[src/rtl/down_count_32.sv]
// down_count_32: loadable WIDTH-bit down-counter with one-shot and periodic modes.
// Counts from a loaded value to zero on enable ticks and pulses done on expiry.
//
// Ports:
//   clk      in         system clock, rising edge
//   clr      in         synchronous active-high reset, highest priority
//   en       in         count tick; one decrement per high cycle while running
//   load     in         load strobe; captures load_val and (re)starts the count
//   load_val in  WIDTH  start/reload value
//   periodic in         1 = reload on expiry, 0 = stop at zero
//   out      out WIDTH  current count
//   busy     out        high while running
//   done     out        one-cycle expiry pulse
module down_count_32 #(
  parameter int unsigned WIDTH = 5
) (
  input  logic             clk,
  input  logic             clr,
  input  logic             en,
  input  logic             load,
  input  logic [WIDTH-1:0] load_val,
  input  logic             periodic,
  output logic [WIDTH-1:0] out,
  output logic             busy,
  output logic             done
);

  typedef enum logic {
    IDLE = 1'b0,
    RUN  = 1'b1
  } state_e;

  state_e           state_q;
  logic [WIDTH-1:0] out_q;
  logic [WIDTH-1:0] reload_q;
  logic             done_q;

  // Expiry is the tick that would take the count from 1 to 0.
  logic expire_c;
  assign expire_c = (state_q == RUN) && en && (out_q == WIDTH'(1));

  // Single state/count register process; priority clr > load > tick > hold.
  always_ff @(posedge clk) begin
    if (clr) begin
      state_q  <= IDLE;
      out_q    <= '0;
      reload_q <= '0;
      done_q   <= 1'b0;
    end else if (load) begin
      out_q    <= load_val;
      reload_q <= load_val;
      done_q   <= 1'b0;
      // A zero load parks the counter without an expiry pulse.
      state_q  <= (load_val != '0) ? RUN : IDLE;
    end else begin
      done_q <= 1'b0;
      case (state_q)
        RUN: begin
          if (expire_c) begin
            done_q <= 1'b1;
            // periodic is only looked at here, so a mid-count change
            // takes effect on the next expiry.
            if (periodic) begin
              out_q <= reload_q;
            end else begin
              out_q   <= '0;
              state_q <= IDLE;
            end
          end else if (en) begin
            out_q <= out_q - WIDTH'(1);
          end
        end
        default: begin
          // IDLE: ticks ignored, count holds; never wraps below zero.
          out_q <= out_q;
        end
      endcase
    end
  end

  assign out  = out_q;
  assign busy = (state_q == RUN);
  assign done = done_q;

endmodule
[config.mk]
export PLATFORM = asap7
export DESIGN_NAME = down_count_32
export DESIGN_NICKNAME = d
export VERILOG_FILES = /design/src/rtl/down_count_32.sv
export SDC_FILE = /design/constraint.sdc
export NUM_CORES = 1
export LEC_CHECK = 0
export BUFFER_PORTS_ARGS = -buffer_cell BUFx2_ASAP7_75t_R
export CAP_MARGIN = 25
export CORE_ASPECT_RATIO = 1.4
export CORE_MARGIN = 0.75
export CORE_UTILIZATION = 30
export CORNER = BC
export CTS_CLUSTER_SIZE = 10
export DETAILED_ROUTE_END_ITERATION = 8
export GPL_ROUTABILITY_DRIVEN = 0
export HOLD_SLACK_MARGIN = 6.0
export PLACE_DENSITY = 0.55
export RECOVER_POWER = 100
export REMOVE_ABC_BUFFERS = 1
export SETUP_SLACK_MARGIN = 10.0
export SYNTH_ARGS = -nofsm -noshare
export SYNTH_HDL_FRONTEND = slang
export SYNTH_SLANG_ARGS = --single-unit
[constraint.sdc]
# times in ps, capacitances in fF
create_clock -name clk -period 310 [get_ports clk]
set_input_delay 31 -clock clk [delete_from_list [all_inputs] [get_ports clk]]
set_output_delay 31 -clock clk [all_outputs]
set_load 0.5 [all_outputs]
Word-level counts from Yosys, hierarchy flattened
Index checks and enable logic that the tools add are counted.
{ "classes": {"n_bitwise": 1, "eq_ne": 1, "muxes": 11, "reduce_logical": 7, "add_sub_neg": 1} }
{ "ops": {"columns": ["operator", "n"], "rows": [
  ["two-way mux 5 bit", 5],
  ["two-way mux 1 bit", 6],
  ["equality test 5 x 1 -> 1 bit (second input constant)", 1],
  ["nonzero test 5 bit", 1],
  ["subtractor 5 x 1 -> 5 bit (second input constant)", 1],
  ["nonzero test 3 bit", 1],
  ["OR reduction 3 bit", 1],
  ["logical AND 1 bit", 2],
  ["AND reduction 2 bit", 1],
  ["nonzero test 2 bit", 1],
  ["inverter 1 bit", 1]
]} }
{ "word_totals": {"wordCells": 25, "regBits": 12} }

Longest topological paths before layout
Gate-level depths: netlist of the first run.
{ "logic_depth": {"ltp_word": 5, "ltp_mapped": 5} }

Least setup slack after synthesis of the first run
OpenSTA, ideal clock, no wires.
{ "synth_path": {"path_kind": "reg-to-reg", "startpoint": "reg out_q[0], in the netlist out[0]", "endpoint": "reg out_q[1], in the netlist out[1]", "path_slack_ps": 159.6, "t_required_ps": 294.8, "arrival_ps": 135.2, "path_stages_with_launch": 5, "path_buffers": 0, "synth_period_minus_slack_ps": 150.4, "setup_ps": 15.2, "cell_sequence": "DFFHQNx1 -> INVx2 -> AND4x2 -> AND4x1 -> OA31x2"} }
{ "synth_via": {"elab_chain_len": 5} }
{ "synth_lines": {"columns": ["element", "line_no", "text"], "rows": [
  ["start, declared", "34", "logic [WIDTH-1:0] out_q;"],
  ["start signal, assigned", "50", "out_q <= load_val;"],
  ["start signal, assigned", "64", "out_q <= reload_q;"],
  ["start signal, assigned", "70", "out_q <= out_q - WIDTH'(1);"],
  ["subtractor 5 x 1 -> 5 bit / equality test 5 x 1 -> 1 bit (equally long branches)", "70, 40", null],
  ["two-way mux 5 bit / logical AND 1 bit (equally long branches)", "69, 40", null],
  ["two-way mux 5 bit", "59", "if (expire_c) begin"],
  ["two-way mux 5 bit", "57", "case (state_q)"],
  ["two-way mux 5 bit", "49", "end else if (load) begin"]
]} }
Parallel ways exist; a longest one is shown, timed or not. The select of a mux whose other input is x is not followed.
A chain may end at the register's enable or synchronous reset.

Final worst setup path of the first run
Same ends and word-level chain as after synthesis.

==> flow_summary.ini, run 1 <==
[timing]
period_share_pct = 51.9
fin_ws_ps = 149
max_freq_ghz = 6.22
fin_tns_setup_ps = 0
setup_viol = 0
period_needed_ps = 161
hold_viol = 0
slew_headroom_pct = 82.9
slew_violations = 0
worst_slew_pin_slew_ps = 54.6
clock-skew-final_ps = 1.41
grt_setup_unrepaired = false

[cts]
ctsHoldBuffers = 1
clockRootBuffer = BUFx2
cts_resized = 0
clkSinkCount = 12
clock_path_buffers = 2
htree_levels = 1
clk_latency_ps = 30
cts_setup_buffers = 0
cts-buffers-inserted = 3
cts_tree = done
clk_pin_slew_ps = 16

[route]
wl_um = 198
first_pass_iters = 4
ant_nets = 0
avgViaCountPerCell = 5.26
first_iter_violations = 12
drc_errors = 0
num_vias = 784
wl_per_cell_um = 1.33

[place]
place_area_sq_um = 12.4
dp_hpwl_um = 159
dp_slack_ps = 149
port_buffers = 16

[logic_synthesis]
synth-seq-area-share_pct = 35.0
synth_area_per_cell_sq_um = 0.123
ys.warnings.count = 1
synth-seq-cells = 12
synth_cell_types = 25
syn-cell-area_sq_um = 10.0
syn-instance-count = 81

[pwr]
power-per-cell-area_mw_per_mm2 = 10300
ir_worst_vdd_uv = 2680
leakage_nw = 6.61

[setup_path]
critical_path.cell_chain = INVx1, AND4x1, AND4x1, OA31x2
critPathLaunchType = flip-flop
crit_type = flip-flop to flip-flop
end_kind = flip-flop
worstPathMaxFanout = 6
cpPeakStageDelay_ps = 52
path_common_cell = AND4x1
worstPathArrival_ps = 185
critPathSlowestCell = DFFHQNx1
r2r_setup_slack_ps = 149
required_ps = 334

[die]
ios = 17
dieArea_sq_um = 53.1
start_util_pct = 30.5
fp-row-count = 25
die_w_um = 6.38
core_sq_um = 32.8
die_h_um = 8.33

[finish]
n_antenna_cell = 0
final_common_cell = BUFx2
post_route_cells_drive_above_1_share_pct = 39.4
stdcell_area_sq_um = 12.7
nNetsFinal = 111
utilization_pct = 38.6
mostFrequentLayoutCells = BUFx2, INVx1, DFFHQNx1
syn2layout_area_growth_pct = 26.5

[grt]
grt_pass1_vias = 791
grt_usage_pct = 4.98
grt_max_degree = 15
overflow = 0
grt_pass1_wl_um = 334

[outcome]
outcome = complete, no violations

[min_path]
worstHoldPathType = primary input to flip-flop

[job]
max_cap_viol_count = 0
-- sequential cells by signal, summed over array words and instances, names as in the netlist --
name	cells
out	5
busy	1
done	1
reload_q	5
-- cells in the mapped netlist, drive strengths merged --
cell type	instances	share of area (%)
AO221	1	1.5
AND4	6	6.4
OR3	2	1.7
INV	17	8.3
OR4	1	1.0
OR5	2	2.3
XNOR2	2	3.2
OA21	8	8.2
OAI21	1	1.2
AOI21	3	3.5
AND3	4	3.5
AO31	1	2.3
AO21	3	2.6
AND2	2	1.7
BUF	2	1.9
NOR2	2	1.7
OA211	3	3.5
NAND2	4	3.5
OA31	1	2.2
DFFHQN	12	35
AO32	4	4.7
-- path summary, 6_finish.rpt --
kind / cells past startpoint / from / end
setup / recovery: 4 / out[0] / out[1]
hold / removal: 3 / clr / busy
setup reg to reg: 4 / out[0] / out[1]
hold reg to reg: 1 / reload_q[2] / reload_q[2]
-- layout make-up --
type,count,area [sq um]
sequential,12,3.50
fill,180,20.1
inverter,17,0.787
tap,50,1.46
clock buffer,3,0.219
timing repair buffer,17,1.24
multi-input combinational,50,5.45
-- worst max-delay path, delay by kind of cell, from the launching register on --
kind                   cells  cell delay (ps)
and+or+nand+nor            2               60
DFF                        1               52
AOI/OAI and AO/OA          1               22
buffers and inverters      1               20
-- cell families after synthesis --
| kind of cell | after synthesis | share of synthesized area (%) |
|---|---|---|
| and+or+nand+nor | 23 | 22.0 |
| AOI/OAI and AO/OA | 25 | 29.6 |
| xor gates and xnor gates | 2 | 3.21 |
| DFF | 12 | 35.0 |
| buffers and inverters | 19 | 10.2 |
-- metal layers --
metal / track usage, % / up-vias / routed length [um]
M1: - / 326 / -
M2: 9.64 / 388 / 70
M3: 10.3 / 49 / 104
M4: 1.65 / 21 / 13
M5: 2.63 / 0 / 9
M6: 0 / 0 / 0
M7: 0 / - / 0
-- stage by stage --
step	hold WS, ps	std cells	total power [mW]
5_1_grt	16.0	149	0.136
3_5_place_dp	35.6	145	0.101
2_1_floorplan	25.7	79	0.0918
4_1_cts	16.5	149	0.133
3_3_place_gp	35.5	145	0.101
6_report	17.1	149	0.131
-- where the power goes --
| part | internal (mW) | leakage (nW) | total [mW] | switching (mW) |
|---|---|---|---|---|
| Combinational | 0.0174 | 4.55 | 0.0319 | 0.0146 |
| Sequential | 0.0626 | 1.93 | 0.0673 | 0.00475 |
| Clock | 0.0131 | 0.130 | 0.0317 | 0.0186 |
| Total | 0.0930 | 6.61 | 0.131 | 0.0379 |
Power figures use the tool's default switching activity.
==> inputs of run 2 (changes only) <==
- PLACE_DENSITY: 0.55 -> 0.56
- clock period: 310 -> 130 ps (I/O delays scaled with it)
==> run 2 against run 1 <==
Compared with the run above:
- the run now ends with negative setup slack unresolved
- cell count rose by 17%
- count of clock-buffer cells in the layout stayed put
- sequential cell count stayed put
- critical path type unchanged
- highest routed layer unchanged
==> flow_summary.ini, run 2 (synthesis results as in run 1) <==
[setup_path]
end_kind = flip-flop
worstPathArrival_ps = 164
worstPathMaxFanout = 5
r2r-start = out[1]
required_ps = 152
startpoint = out[1]
crit_type = flip-flop to flip-flop
critPathLaunchType = flip-flop

[die]
dieArea_sq_um = 53.1
core_sq_um = 32.8
start_util_pct = 30.5
ios = 17
fp-row-count = 25
die_w_um = 6.38
die_h_um = 8.33

[timing]
slew_headroom_pct = 89.7
worst_slew_pin_slew_ps = 33.0
hold_viol = 0
grt_setup_unrepaired = true
fin_ws_ps = -11.8
period_needed_ps = 142
max_freq_ghz = 7.05
setup_viol = 7
slew_violations = 0
fin_tns_setup_ps = -44.3
period_share_pct = 109
clock-skew-final_ps = 2.35

[pwr]
ir_worst_vdd_uv = 8230
p_int_uw = 246
seq_power_share_pct = 46.5
power_frac_comb_pct = 31.1
power-per-cell-area_mw_per_mm2 = 22800
clockPowerShare_pct = 22.4
leakage_nw = 9.01
p_sw_uw = 98.2
netSwitchingFraction_pct = 28.5

[route]
first_iter_violations = 10
num_vias = 869
ant_nets = 0
first_pass_iters = 3
drc_errors = 0
avgViaCountPerCell = 4.99
routed-wl-m4_um = 12
m3_length_um = 122
wl_um = 214
wl_m2_um = 71
wl_per_cell_um = 1.23

[cts]
clk_latency_ps = 30
clockRootBuffer = BUFx2
htree_levels = 1
clk_pin_slew_ps = 18
cts-buffers-inserted = 3
clkSinkCount = 12
clock_path_buffers = 2
cts_tree = done

[place]
dp_hpwl_um = 176
port_buffers = 16
place_area_sq_um = 14.2
dp_slack_ps = -19.3

[finish]
final_common_cell = BUFx3
syn2layout_area_growth_pct = 51.0
post_route_cells_drive_above_1_share_pct = 58.9
mostFrequentLayoutCells = BUFx3, BUFx2, INVx1
n_antenna_cell = 0
stdcell_area_sq_um = 15.1
nNetsFinal = 136
utilization_pct = 46.0

[grt]
grt_usage_pct = 5.23
grt_max_degree = 10
overflow = 0
grt_pass1_vias = 904
grt_pass1_wl_um = 352

[outcome]
violations = negative setup slack
outcome = finished, violations left

[min_path]
worstHoldPathType = primary input to flip-flop
hp-start = clr

[job]
max_cap_viol_count = 0
## run 2: changes by cell type in the layout (fill, tap and decap cells not counted), sizes merged
cell	change
BUF	+25
## run 2: power groups by stage
stage	clock network (mW)	logic, mW	registers (mW)
finish	0.0771	0.107	0.160
global route	0.0822	0.112	0.161
CTS	0.0777	0.107	0.160
detailed placement	0	0.100	0.164
global placement	0	0.100	0.164
floorplan	0	0.0550	0.164
## run 2: metrics by stage
stage,hold WS (ps),power [mW],instances
after floorplan,7.73,0.219,79
after global placement,20.7,0.264,165
after detailed placement,20.9,0.264,165
after CTS,9.80,0.344,174
after global routing,10.4,0.355,174
final,10.2,0.344,174
## run 2: what timing repair did
action / 4_1_cts / 5_1_grt
setup buffers: 1 / 0
gates resized for setup: 9 / 3
pin swaps: 7 / 0
setup endpoints to repair: 13 / 13
hold endpoints to repair: 5 / 0
hold buffers: 6 / 0
gates cloned: 0 / 0
## run 2: area by class of cell
| cell class | count | area (sq um) |
|---|---|---|
| well taps | 50 | 1.46 |
| repair buffers | 42 | 3.54 |
| fillers | 185 | 17.7 |
| multi-input cells | 50 | 5.48 |
| flip-flops and latches | 12 | 3.54 |
| clock buffers | 3 | 0.219 |
| inverters | 17 | 0.860 |
## run 2: critical path, stage by stage, from the launching register on
cell and delay, ps:
DFFHQNx2 52, NAND2x1 19, BUFx3 16, XNOR2x2 25, NAND2x1 7, OA21x2 15
## run 2: worst paths after layout
| kind | to | cells after the start | slack, ps |
|---|---|---|---|
| hold / removal | busy | 4 | 10 |
| setup reg to reg | out[2] | 5 | -12 |
| setup / recovery | out[2] | 5 | -12 |
| hold reg to reg | reload_q[2] | 1 | 36 |
## run 2: routing by layer
layer / part of all wire (%) / GRT usage (%) / vias to the layer above
M7: 0 / 0 / -
M5: 3.7 / 1.81 / 0
M6: 0 / 0 / 0
M1: - / - / 376
M3: 57 / 13.0 / 34
M4: 5.6 / 1.65 / 12
M2: 33 / 8.44 / 447
==> inputs of run 3 (changes only) <==
- HOLD_SLACK_MARGIN: 6.0 -> 3.0
- PLACE_DENSITY: 0.56 -> 0.55
- clock period: 130 -> 139 ps (I/O delays scaled with it)
==> run 3 against run 2 <==
Compared with the run above:
- the flow still finishes with violations (negative setup slack)
- register-to-register slack gained 8 ps
- combinational power shrank 11%
- highest routed layer unchanged
- wire length grew 4.7%
- via count grew 0.69%
- sequential cell count is the same
- die area is the same
- largest cell class unchanged
- global-route usage grew 0.27 points
- sequential share of layout area grew 0.43 points
- cell area shrank 2.2%
==> flow_summary.ini, run 3 (synthesis results as in run 1) <==
[outcome]
outcome = finished, violations left
violations = negative setup slack

[cts]
clk_latency_ps = 31
clockRootBuffer = BUFx2
clk_pin_slew_ps = 18
cts-buffers-inserted = 3
cts_tree = done
htree_levels = 1
clkSinkCount = 12
clock_path_buffers = 2

[setup_path]
reg2reg_depth = 6
crit_type = flip-flop to flip-flop
critPathLaunchType = flip-flop
worstPathArrival_ps = 168
end_kind = flip-flop
worstPathMaxFanout = 3
crit_end = out[2]
required_ps = 164
rr_endpoint = out[2]
r2r-start = out[0]
r2r_setup_slack_ps = -4
startpoint = out[0]

[pwr]
netSwitchingFraction_pct = 28.3
ir_worst_vdd_uv = 5340
seq_power_share_pct = 44.2
finalPower_uw = 337
p_sw_uw = 95.3
leakage_nw = 8.68
clockPowerShare_pct = 27.7
power_frac_comb_pct = 28.1
power-per-cell-area_mw_per_mm2 = 22800
p_int_uw = 241

[timing]
setup_viol = 4
slew_violations = 0
hold_viol = 0
max_freq_ghz = 7.00
period_share_pct = 103
fin_ws_ps = -3.83
period_needed_ps = 143
grt_setup_unrepaired = true
slew_headroom_pct = 85.7
worst_slew_pin_slew_ps = 45.7
clock-skew-final_ps = 1.74
fin_tns_setup_ps = -9.95

[grt]
use_m3_pct = 12.2
grt-busiest-layer = M3
grt_pass1_wl_um = 354
use_m2_pct = 9.68
grt_usage_pct = 5.50
overflow = 0
grt_pass1_vias = 871
use_m4_pct = 1.41
grt_max_degree = 10

[place]
dp_slack_ps = -9.25
place_inst = 159
port_buffers = 16
dp_hpwl_um = 175
place_area_sq_um = 13.7

[route]
wl_um = 224
wl_per_cell_um = 1.32
first_pass_iters = 2
avgViaCountPerCell = 5.15
num_vias = 875
drc_errors = 0
ant_nets = 0
first_iter_violations = 12

[job]
max_cap_viol_count = 0

[min_path]
worstHoldPathType = primary input to flip-flop
hp-start = clr

[die]
core_sq_um = 32.8
die_w_um = 6.38
dieArea_sq_um = 53.1
fp-row-count = 25
start_util_pct = 30.5
die_h_um = 8.33
ios = 17

[finish]
syn2layout_area_growth_pct = 47.7
nNetsFinal = 131
stdcell_area_sq_um = 14.8
finalNonFillerCells = 170
final_common_cell = BUFx2
post_route_cells_drive_above_1_share_pct = 56.7
mostFrequentLayoutCells = BUFx2, BUFx3, INVx1
n_antenna_cell = 0
[run 3: routing by layer]
layer	wire length, um	vias to the layer above
M4	12	14
M5	13	0
M3	118	38
M2	80	456
M7	0	-
M1	-	367
M6	0	0
[run 3: worst min path at each step]
stage,cells past startpoint,endpoint,slack [ps]
after floorplan,1,busy,9
after CTS,2,reload_q[0],3
after global placement,2,busy,22
after detailed placement,2,busy,22
final,4,busy,10
after global routing,3,reload_q[3],9
[run 3: layout make-up]
cell class | instances | area [sq um]
sequential | 12 | 3.53
tap | 50 | 1.46
multi-input combinational | 50 | 5.60
timing repair buffer | 37 | 3.02
fill | 167 | 18.0
inverter | 17 | 0.831
clock buffer | 4 | 0.335
[run 3: timing repair]
action | 4_1_cts | 5_1_grt
gates resized for setup | 5 | 3
setup endpoints to repair | 9 | 10
pin swaps | 6 | 4
setup buffers | 0 | 1
hold endpoints to repair | 4 | 1
hold buffers | 5 | 1
[run 3: per-stage QoR]
step           hold WS (ps)  util (%)
3_5_place_dp           22.0      41.6
3_3_place_gp           21.5      41.6
2_1_floorplan          8.63         -
5_1_grt                8.63      45.0
6_report               10.4      45.0
4_1_cts                3.18      44.1
[run 3: worst max-delay path, stage by stage, from the launching register on]
cell and delay (ps):
DFFHQNx2 49, BUFx6f 18, NAND2x2 8, BUFx3 14
XNOR2x2 24, NAND2x1 8, OA21x2 15
[run 3: power groups by stage]
stage	clock [mW]	combinational (mW)	sequential, mW
after floorplan	0	0.0514	0.153
after global placement	0	0.0870	0.153
after detailed placement	0	0.0867	0.153
after CTS	0.0954	0.0912	0.149
after global routing	0.101	0.0991	0.149
final	0.0932	0.0948	0.149
